**config.mk**
```make
export PLATFORM = ihp-sg13g2
export DESIGN_NAME = core_pipe_cf_arbiter
export DESIGN_NICKNAME = d
export VERILOG_FILES = /design/src/rtl/core_pipe_cf_arbiter.sv
export SDC_FILE = /design/constraint.sdc
export NUM_CORES = 1
export LEC_CHECK = 0
export ABC_AREA = 1
export ABC_CLOCK_PERIOD_IN_PS = 1300
export BUFFER_PORTS_ARGS = -buffer_cell sg13g2_buf_1
export CAP_MARGIN = 20
export CELL_PAD_IN_SITES_DETAIL_PLACEMENT = 1
export CELL_PAD_IN_SITES_GLOBAL_PLACEMENT = 1
export CORE_MARGIN = 30
export CORE_UTILIZATION = 36
export CTS_CLUSTER_DIAMETER = 30
export DETAILED_ROUTE_END_ITERATION = 8
export HOLD_SLACK_MARGIN = 0.12
export MAX_ROUTING_LAYER = Metal4
export PLACE_DENSITY_LB_ADDON = 0.08
export SYNTH_ARGS = -nofsm -noshare
export SYNTH_HDL_FRONTEND = slang
export SYNTH_SLANG_ARGS = --single-unit
```
**constraint.sdc**
```tcl
create_clock -name g_clk -period 1.3 [get_ports g_clk]
set_input_delay 0.065 -clock g_clk [delete_from_list [all_inputs] [get_ports g_clk]]
set_output_delay 0.065 -clock g_clk [all_outputs]
set_load 0.03 [all_outputs]
```
**src/rtl/core_pipe_cf_arbiter.sv**
```systemverilog
// Control-flow redirect arbiter: picks one of trap/exec/restart requests, holds it
// on the registered fetch bus until fetch accepts it, and counts completed redirects.
module core_pipe_cf_arbiter #(
  parameter int XL    = 63,
  parameter int CNT_W = 32
) (
  input  logic          g_clk,
  input  logic          g_reset,
  input  logic          trap_cf_valid,
  input  logic [XL:0]   trap_cf_target,
  output logic          trap_cf_ack,
  input  logic          exec_cf_valid,
  input  logic [XL:0]   exec_cf_target,
  output logic          exec_cf_ack,
  input  logic          rst_cf_valid,
  input  logic [XL:0]   rst_cf_target,
  output logic          rst_cf_ack,
  output logic          f_cf_valid,
  output logic [XL:0]   f_cf_target,
  input  logic          f_cf_ack,
  output logic [CNT_W-1:0] cf_count
);

  typedef enum logic [0:0] {IDLE, HOLD} state_t;
  typedef enum logic [1:0] {OWN_NONE, OWN_TRAP, OWN_EXEC, OWN_RST} owner_t;

  state_t            r_state;
  owner_t            r_owner;
  logic              r_valid;
  logic [XL:0]       r_target;
  logic [CNT_W-1:0]  r_count;

  logic [2:0]        w_req;
  owner_t            w_winner;
  logic [XL:0]       w_winTarget;
  logic              w_accept;

  assign w_accept = r_valid && f_cf_ack;

  // While holding, the current owner still shows valid in its ack cycle, so it is masked out.
  always_comb begin
    w_req       = {rst_cf_valid, exec_cf_valid, trap_cf_valid};
    w_winner    = OWN_NONE;
    w_winTarget = '0;
    if (r_state == HOLD) begin
      case (r_owner)
        OWN_TRAP: w_req[0] = 1'b0;
        OWN_EXEC: w_req[1] = 1'b0;
        OWN_RST:  w_req[2] = 1'b0;
        default:  w_req    = w_req;
      endcase
    end
    if (w_req[0]) begin
      w_winner    = OWN_TRAP;
      w_winTarget = trap_cf_target;
    end else if (w_req[1]) begin
      w_winner    = OWN_EXEC;
      w_winTarget = exec_cf_target;
    end else if (w_req[2]) begin
      w_winner    = OWN_RST;
      w_winTarget = rst_cf_target;
    end
  end

  always_ff @(posedge g_clk) begin
    if (g_reset) begin
      r_state  <= IDLE;
      r_owner  <= OWN_NONE;
      r_valid  <= 1'b0;
      r_target <= '0;
      r_count  <= '0;
    end else begin
      case (r_state)
        IDLE: begin
          if (w_winner != OWN_NONE) begin
            r_state  <= HOLD;
            r_owner  <= w_winner;
            r_valid  <= 1'b1;
            r_target <= w_winTarget;
          end
        end
        HOLD: begin
          if (f_cf_ack) begin
            r_count <= r_count + CNT_W'(1);
            if (w_winner != OWN_NONE) begin
              r_owner  <= w_winner;
              r_target <= w_winTarget;
            end else begin
              r_state <= IDLE;
              r_owner <= OWN_NONE;
              r_valid <= 1'b0;
            end
          end
        end
        default: begin
          r_state <= IDLE;
          r_owner <= OWN_NONE;
          r_valid <= 1'b0;
        end
      endcase
    end
  end

  assign trap_cf_ack = w_accept && (r_owner == OWN_TRAP);
  assign exec_cf_ack = w_accept && (r_owner == OWN_EXEC);
  assign rst_cf_ack  = w_accept && (r_owner == OWN_RST);

  assign f_cf_valid  = r_valid;
  assign f_cf_target = r_target;
  assign cf_count    = r_count;

endmodule
```
==> results.txt, run 1 <==
run status = finished with violations
failing checks = max-fanout violations, negative setup slack
max cap viols = 0
final worst-path cycle share = 1.04
via count of the first global-routing pass = 8229
fraction of layout instances using a drive strength above 1 = 0.112
Die Width = 230 um
die boundary height = 230 um
flop and latch count out of synthesis = 100
slowest cell on the critical path = sg13g2_a221oi_1
Detailed Place HPWL = 30500 um
peak per-stage delay on the critical path = 240 ps
setup repair after global routing missed its margin = yes
TritonCTS clock tree = done
final clock skew = 4.68 ps
count of port buffers added during placement = 297
fraction of synthesized cell area taken by the top area cell type = 0.473
required time reported for the critical path endpoint = 1420 ps
Synth warnings = 1
Metal2 Use GR = 0.302
total power of the final layout = 9.23 mW
residual overflow from global routing = 0
fillers = 1942
total core area = 28100 um^2
number of cells on the critical path = 9
type of element launching the critical path = flip-flop
Final Hold Viols = 0
critical path fanouts, max = 8
Cell Area, Synth = 10400 um^2
maximum VDD drop = 17.8 mV
final instance area = 18600 um^2
crit path setup slack, layout = -46.9 ps
H-tree levels = 4
DRT antenna net count = 0
pin count of the biggest net entering global routing = 17
dpl ws = -51.2 ps
global-route total usage across every layer = 0.160
Worst Reg-to-Reg Cells = 9
count of endpoints failing setup in the final report = 3
number of buffers created by CTS = 17
highest achievable clock rate = 0.742 GHz
sinks on the clock net = 100
leading cell types by total area after synthesis = sg13g2_dfrbpq_1 47%, sg13g2_nor2b_1 12%, sg13g2_a221oi_1 9.1%
per-instance average area after synthesis = 14.5 um^2
buffer depth of the longest clock path = 2
post-synth cell types = 28
Worst Hold End = f_cf_target[33]
Clk Latency, worst-skew pair = 300 ps
vias per cell = 5.65
count of placed standard cells in the final layout, fillers left out = 1409
layer carrying the most global-route usage = Metal2
root cell of the clock tree = sg13g2_buf_8
end of the worst register-to-register path = f_cf_target[0]
gpl congestion = 0.743
Min Clock Period, post-route = 1350 ps
Layout Nets = 1596
Fin Hold WS = 126 ps
startpoint of the most critical register-to-register path = r_owner[0]
placed instance area = 13900 um^2
Detailed Route Iter0 Violations = 549
Total Die Area = 52700 um^2
worst setup path class = reg -> reg
routing usage on Metal3 = 0.166
number of buffers and inverters on the critical path = 3
final count of pins violating max slew = 0
setup TNS = -61.1 ps
count of TritonRoute iterations in the first routing pass = 5
tap cells = 0
GR Metal4 Demand/Resource = 0.0105
most used cells in the layout excluding fill and tap cells = 372 x sg13g2_buf_1, 186 x sg13g2_dlygate4sd3_1, 109 x sg13g2_nor2b_1
Slew HR = 0.886
number of top-level design ports = 298
final core area utilization = 0.661
Area Growth Syn to Fin = 79.2%
CTS clock-pin slew for the worst setup and hold paths = 30 ps
final routed wirelength across all metal layers = 48700 um
CP cell instances = inv_4 -> nand3_1 -> nand2_2 -> nand2_2 -> buf_8 -> buf_8 -> nor2b_1 -> o21ai_1 -> a221oi_1
global-route wire length before repair = 66500 um
total vias in the final route = 7959
std cell rows = 44
origin of the worst min-delay path = exec_cf_target[33]
reg-to-reg slack, setup = -50 ps
number of antenna violations at the first check in global routing = 0
post-synthesis cell type with the largest combined area = sg13g2_dfrbpq_1
transition time of the tightest slew-check pin = 286 ps
initial standard-cell utilization of the core = 0.369
type of the tightest min-delay check = in -> reg
post-synthesis instance total = 713
cell count after placement = 1167
max-fanout violation count = 1
pwr dens = 497 nW/um^2
DRC violation count after routing = 0
most common cell after layout, fill and taps aside = sg13g2_buf_1
detail-routed net length per standard cell = 34.6 um
Leakage Power = 588 nW
instance count along the most critical hold path = 4
Setup crit end kind = flip-flop
data arrival time of the worst path = 1470 ps
register area share after synthesis = 0.473
CP top delay family = simple AND/OR/NAND/NOR gates
## cell usage after synthesis
master and n:
sg13g2_o21ai_1 65, sg13g2_buf_4 1, sg13g2_tiehi 1, sg13g2_nand2b_2 1, sg13g2_nor4_1 2, sg13g2_a22oi_1 1
sg13g2_dfrbpq_1 100, sg13g2_nor2_2 4, sg13g2_nand4_1 1, sg13g2_and2_1 3, sg13g2_inv_2 2, sg13g2_nor2_1 36
sg13g2_nor2b_1 138, sg13g2_nand2_2 3, sg13g2_inv_1 88, sg13g2_nand2_1 37, sg13g2_a221oi_1 65, sg13g2_buf_1 38
sg13g2_nor3_1 23, sg13g2_nand3_1 7, sg13g2_a21oi_1 75, sg13g2_nor3_2 2, sg13g2_nor2b_2 2, sg13g2_nand2b_1 1
sg13g2_buf_2 14, sg13g2_nor4_2 1, sg13g2_nand3b_1 1, sg13g2_and4_1 1
## state kept, by name, summed over array words and instances (netlist names)
register,cells
f_cf_target,64
r_state,1
cf_count,32
f_cf_valid,1
r_owner,2
## power breakdown
part | switching (mW) | internal (mW) | total (mW)
Sequential | 0.0850 | 4.43 | 4.51
Clock | 0.981 | 1.87 | 2.85
Combinational | 0.967 | 0.901 | 1.87
## repair_timing
item	in CTS	in global routing
hold endpoints to repair	74	0
resized for setup	11	119
endpoints found under the setup margin	44	78
hold buffers	186	0
setup buffers	3	25
gates cloned	0	0
pin swaps	1	63
## worst register-to-register path: stages (launching register included)
cell	delay, ps
sg13g2_dfrbpq_2	200
sg13g2_inv_4	30
sg13g2_nand3_1	160
sg13g2_nand2_2	70
sg13g2_nand2_2	100
sg13g2_buf_8	130
sg13g2_buf_8	90
sg13g2_nor2b_1	70
sg13g2_o21ai_1	90
sg13g2_a221oi_1	240
## metal layers
metal	share of wire	routed length, um
Metal2	0.53	26100
Metal3	0.40	19700
Metal5	0	0
Metal4	0.062	3020
## logic make-up (layout without fill, tap and decap cells)
family | after synthesis | in the layout | share of synthesized area
other cells | 1 | 101 | 0.000700
buf+inv | 143 | 739 | 0.0879
compound gates | 206 | 206 | 0.215
simple gates | 263 | 263 | 0.224
flops | 100 | 100 | 0.473
## area by class of cell
| cell class | count | area (um^2) | share of cell area |
|---|---|---|---|
| clock inverters | 12 | 65.3 | 0.00352 |
| repair buffers | 620 | 6860 | 0.370 |
| flip-flops and latches | 100 | 4920 | 0.265 |
| tie cells | 100 | 726 | 0.0391 |
| inverters | 90 | 503 | 0.0271 |
| multi-input cells | 469 | 4740 | 0.255 |
| diodes | 1 | 5.44 | 0.000293 |
| clock buffers | 17 | 749 | 0.0404 |
## worst max path at each step
stage                      startpoint  slack (ps)         endpoint
after floorplan           cf_count[5]          30     cf_count[26]
after global routing       r_owner[0]        -100   f_cf_target[0]
after detailed placement   r_owner[1]         -50  f_cf_target[40]
after CTS                  r_owner[0]         -10  f_cf_target[25]
final                      r_owner[0]         -50   f_cf_target[0]
after global placement     r_owner[0]          -6   f_cf_target[2]
Note: power is estimated with default switching activity, not from simulation.
==> run 2: changes to the inputs <==
--- a/constraint.sdc
+++ b/constraint.sdc
@@ -3,2 +3,2 @@
 set_output_delay 0.065 -clock g_clk [all_outputs]
-set_load 0.03 [all_outputs]
+set_load 0.1 [all_outputs]
==> run 2 against run 1 <==
Effect of this change:
- the flow still finishes with violations (max-fanout violations, negative setup slack)
- flip-flop and latch count stayed put
- worst setup slack worse by 62 ps
- clock skew grew 5.1 ps
- highest routed layer unchanged
- critical endpoint is now cf_count[28]
- critical path type unchanged
==> results.txt, run 2 (synthesized netlist as in run 1, its figures left out) <==
run status = finished with violations
failing checks = max-fanout violations, negative setup slack
max cap viols = 0
residual overflow from global routing = 0
Metal4 wire length = 3630 um
maximum VDD drop = 9.83 mV
layer carrying the most global-route usage = Metal2
origin of the worst min-delay path = exec_cf_target[36]
std cell rows = 44
buffer depth of the longest clock path = 2
Total Die Area = 52700 um^2
max-fanout violation count = 1
CP most frequent cell = sg13g2_nand2_2
global-route wire length before repair = 66100 um
number of buffers created by CTS = 17
max reg flops = 64
Detailed Place HPWL = 30500 um
Die Width = 230 um
dpl ws = -60.2 ps
die boundary height = 230 um
highest achievable clock rate = 0.710 GHz
Metal2 WL = 28900 um
Metal3 wirelength from detailed routing = 20800 um
DRC violation count after routing = 0
root cell of the clock tree = sg13g2_buf_8
critical path fanouts, max = 5
data arrival time of the worst path = 1590 ps
DRT antenna net count = 0
Final Hold Viols = 0
via count of the first global-routing pass = 8079
Setup crit end kind = flip-flop
Leakage Power = 556 nW
sinks on the clock net = 100
initial standard-cell utilization of the core = 0.369
number of buffers and inverters on the critical path = 1
routing usage on Metal3 = 0.162
Clk Latency, worst-skew pair = 310 ps
number of antenna violations at the first check in global routing = 1
final count of pins violating max slew = 0
total power of the final layout = 9.99 mW
number of top-level design ports = 298
Area Growth Syn to Fin = 85.7%
type of the tightest min-delay check = in -> reg
total vias in the final route = 8378
type of element launching the critical path = flip-flop
fraction of layout instances using a drive strength above 1 = 0.158
peak per-stage delay on the critical path = 200 ps
final clock skew = 9.75 ps
setup repair after global routing missed its margin = yes
worst setup path start = cf_count[6]
Slew HR = 0.809
Layout Nets = 1610
CP cell instances = nand2_2 -> nor2_2 -> nand2_2 -> nor2_2 -> nand3_1 -> buf_4 -> nor3_2 -> nand3_1 -> nand2_1 -> nand2_2 -> nor2b_1
required time reported for the critical path endpoint = 1480 ps
TritonCTS clock tree = done
GR Metal4 Demand/Resource = 0.00595
worst setup path class = reg -> reg
global-route total usage across every layer = 0.160
most common cell after layout, fill and taps aside = sg13g2_buf_1
pin count of the biggest net entering global routing = 17
slowest cell on the critical path = sg13g2_dfrbpq_2
transition time of the tightest slew-check pin = 479 ps
most used cells in the layout excluding fill and tap cells = 375 x sg13g2_buf_1, 184 x sg13g2_dlygate4sd3_1, 100 x sg13g2_tiehi
vias per cell = 5.88
final routed wirelength across all metal layers = 53300 um
count of endpoints failing setup in the final report = 18
detail-routed net length per standard cell = 37.4 um
crit path setup slack, layout = -109 ps
pwr dens = 519 nW/um^2
tap cells = 0
CTS clock-pin slew for the worst setup and hold paths = 30 ps
Min Clock Period, post-route = 1410 ps
CP top delay family = simple AND/OR/NAND/NOR gates
final worst-path cycle share = 1.08
startpoint of the most critical register-to-register path = cf_count[6]
Metal2 Use GR = 0.311
total core area = 28100 um^2
Detailed Route Iter0 Violations = 750
count of TritonRoute iterations in the first routing pass = 5
count of port buffers added during placement = 297
H-tree levels = 4
gpl congestion = 0.783
==> run 2: worst paths after layout <==
kind,cells past startpoint,slack [ps],endpoint
worst max-delay path,11,-110,cf_count[28]
worst min-delay path,4,110,f_cf_target[36]
worst max register to register,11,-110,cf_count[28]
worst min register to register,2,300,cf_count[30]
==> run 2: through the flow <==
step                      instance area [um^2]  setup TNS (ps)  cells   util  hold WS (ps)
after detailed placement                 14000            -425   1168  0.499           281
after floorplan                          11200            -161    812      -           206
after global placement                   14000               0   1168  0.499           280
after CTS                                17900               0   1389  0.638           120
final                                    19200            -657   1426  0.685           114
after global routing                     19200           -4300   1426  0.685           116
==> run 2: area by class of cell <==
| type | count | area (um^2) |
|---|---|---|
| Fill cell | 1898 | 8860 |
| Timing Repair Buffer | 634 | 7320 |
| Sequential cell | 100 | 4940 |
| Multi-Input combinational cell | 469 | 4920 |
| Clock buffer | 20 | 771 |
| Tie cell | 100 | 726 |
| Inverter | 90 | 497 |
| Clock inverter | 12 | 65.3 |
| Antenna cell | 1 | 5.44 |
==> run 2: tightest hold or removal path, delay by kind of cell <==
family | cells | cell delay, ps
AO/OA/AOI/OAI | 2 | 180
buffers and inverters | 1 | 50
AND/OR/NAND/NOR | 1 | 80
==> run 2: power by group <==
group	total [mW]	internal (mW)	switching, mW
logic	2.57	1.01	1.56
registers	4.52	4.43	0.0866
clock network	2.91	1.90	1.01
==> run 2: per-layer routing <==
layer,share of wire,vias to the layer above
Metal5,0,-
Metal4,0.068,0
Metal3,0.39,398
Metal2,0.54,4169
Metal1,-,3811
==> run 2: what timing repair did <==
action                                  in CTS  in global routing
endpoints found under the hold margin       68                  3
setup buffers                                8                 36
endpoints found under the setup margin      25                 76
resized for setup                           13                160
pin swaps                                    5                 89
hold buffers                               181                  3
==> run 3: changes to the inputs <==
Settings changed: ABC_CLOCK_PERIOD_IN_PS 1300 to 1390, CORE_ASPECT_RATIO from default to 0.75, SLEW_MARGIN from default to 20.
Clock period 1.3 ns to 1.39 ns, I/O delays scaled along.
==> run 3 against run 2 <==
Effect of this change:
- the flow finishes with violations (max-fanout violations)
- combinational power fell by 18%
- flip-flop and latch count unchanged
- maximum frequency grew 2.8%
- routed wire length decreased by 7.5%
- sequential power fell by 6.6%
- power fell by 9.4%
- register-to-register slack better by 130 ps
- design area is 6.6% lower
- global-route usage grew 0.097 points
==> results.txt, run 3 (synthesized netlist as in run 1, its figures left out) <==
number of buffers created by CTS = 17
max-fanout violation count = 1
instance count along the most critical hold path = 4
Metal2 Use GR = 0.300
final routed wirelength across all metal layers = 49300 um
worst setup path class = reg -> reg
Area Growth Syn to Fin = 73.4%
required time reported for the critical path endpoint = 1520 ps
Detailed Route Iter0 Violations = 660
Final Hold Viols = 0
transition time of the tightest slew-check pin = 489 ps
Clk Latency, worst-skew pair = 310 ps
count of placed standard cells in the final layout, fillers left out = 1398
residual overflow from global routing = 0
std cell rows = 38
TritonCTS clock tree = done
type of the tightest min-delay check = in -> reg
most used cells in the layout excluding fill and tap cells = 378 x sg13g2_buf_1, 183 x sg13g2_dlygate4sd3_1, 133 x sg13g2_nor2b_1
Slew HR = 0.805
Total Die Area = 53000 um^2
global-route wire length before repair = 67700 um
Die Width = 256 um
number of antenna violations at the first check in global routing = 1
detail-routed net length per standard cell = 35.3 um
Metal3 wirelength from detailed routing = 19700 um
CTS clock-pin slew for the worst setup and hold paths = 30 ps
final clock skew = 9.09 ps
die boundary height = 207 um
DRT antenna net count = 0
final count of pins violating max slew = 0
final instance area = 18000 um^2
gpl congestion = 0.770
Detailed Place HPWL = 30700 um
final core area utilization = 0.640
end of the worst register-to-register path = f_cf_target[15]
total core area = 28100 um^2
vias per cell = 5.73
initial standard-cell utilization of the core = 0.369
Worst Hold End = cf_count[18]
most common cell after layout, fill and taps aside = sg13g2_buf_1
H-tree levels = 4
data arrival time of the worst path = 1510 ps
total vias in the final route = 8012
Leakage Power = 614 nW
pin count of the biggest net entering global routing = 17
buffer depth of the longest clock path = 2
maximum VDD drop = 9.34 mV
count of TritonRoute iterations in the first routing pass = 5
origin of the worst min-delay path = g_reset
failing checks = max-fanout violations
layer carrying the most global-route usage = Metal2
count of endpoints failing setup in the final report = 0
Metal4 wire length = 3650 um
count of port buffers added during placement = 297
GR Metal4 Demand/Resource = 0.0160
via count of the first global-routing pass = 8255
Metal2 WL = 25900 um
number of top-level design ports = 298
critical path fanouts, max = 8
routing usage on Metal3 = 0.166
placed instance area = 13800 um^2
fillers = 1934
max cap viols = 0
max reg flops = 64
pwr dens = 504 nW/um^2
global-route total usage across every layer = 0.161
setup repair after global routing missed its margin = yes
fraction of layout instances using a drive strength above 1 = 0.0918
run status = finished with violations
highest achievable clock rate = 0.730 GHz
reg-to-reg slack, setup = 20 ps
final worst-path cycle share = 0.986
startpoint of the most critical register-to-register path = r_owner[0]
sinks on the clock net = 100
type of element launching the critical path = flip-flop
Min Clock Period, post-route = 1370 ps
Layout Nets = 1580
root cell of the clock tree = sg13g2_buf_8
cell count after placement = 1156
tap cells = 0
Worst Reg-to-Reg Cells = 9
DRC violation count after routing = 0
Setup crit end kind = flip-flop
-- run 3: worst max-delay path, stage by stage (launching register included) --
cell and delay [ps]:
sg13g2_dfrbpq_2 200, sg13g2_inv_2 40, sg13g2_nand3_1 150, sg13g2_a21oi_2 110, sg13g2_nand2_2 60, sg13g2_nand2_2 50, sg13g2_buf_2 130, sg13g2_buf_1 190
sg13g2_a21oi_1 80, sg13g2_a221oi_1 210
-- run 3: report_power, final --
| group | switching (mW) | internal (mW) |
|---|---|---|
| combinational | 1.37 | 0.735 |
| clock | 0.966 | 1.77 |
| sequential | 0.0770 | 4.14 |
| total | 2.41 | 6.65 |
-- run 3: what timing repair did --
action	in CTS	in global routing
setup buffers	1	24
hold buffers	183	0
setup endpoints to repair	8	76
gates resized for setup	4	51
endpoints found under the hold margin	67	0
pin swaps	1	17
-- run 3: worst max-delay path by stage --
stage               start              end  slack [ps]  cells past startpoint
6_report       r_owner[0]  f_cf_target[15]          20                      9
3_5_place_dp   r_owner[0]  f_cf_target[50]         -20                     10
4_1_cts        r_owner[0]  f_cf_target[50]         0.2                     10
2_1_floorplan  f_cf_valid      exec_cf_ack        -540                      2
3_3_place_gp      r_state  f_cf_target[38]          40                      9
5_1_grt        r_owner[0]  f_cf_target[26]         -80                      9
-- run 3: per-layer routing --
layer   share of wire  up-vias
Metal2           0.53     3904
Metal1              -     3755
Metal3           0.40      353
Metal5              0        -
Metal4          0.074        0
-- run 3: final cells by class --
type,instances,area (um^2),share of cell area
Timing Repair Buffer,604,6310,0.351
Sequential cell,100,4940,0.275
Multi-Input combinational cell,469,4640,0.258
Clock buffer,20,771,0.0429
Tie cell,100,726,0.0404
Inverter,90,497,0.0277
Clock inverter,12,65.3,0.00364
Antenna cell,3,16.3,0.000909
-- run 3: per-stage QoR --
step / hold slack (ps) / TNS (ps) / setup WS (ps) / power [mW]
final: 130 / 0 / 19.3 / 9.06
after global routing: 134 / -364 / -75.3 / 9.32
after CTS: 121 / 0 / 0.161 / 8.93
after detailed placement: 289 / -26.0 / -18.3 / 5.88
after global placement: 286 / 0 / 38.4 / 5.86
after floorplan: 210 / -1300 / -540 / 5.38
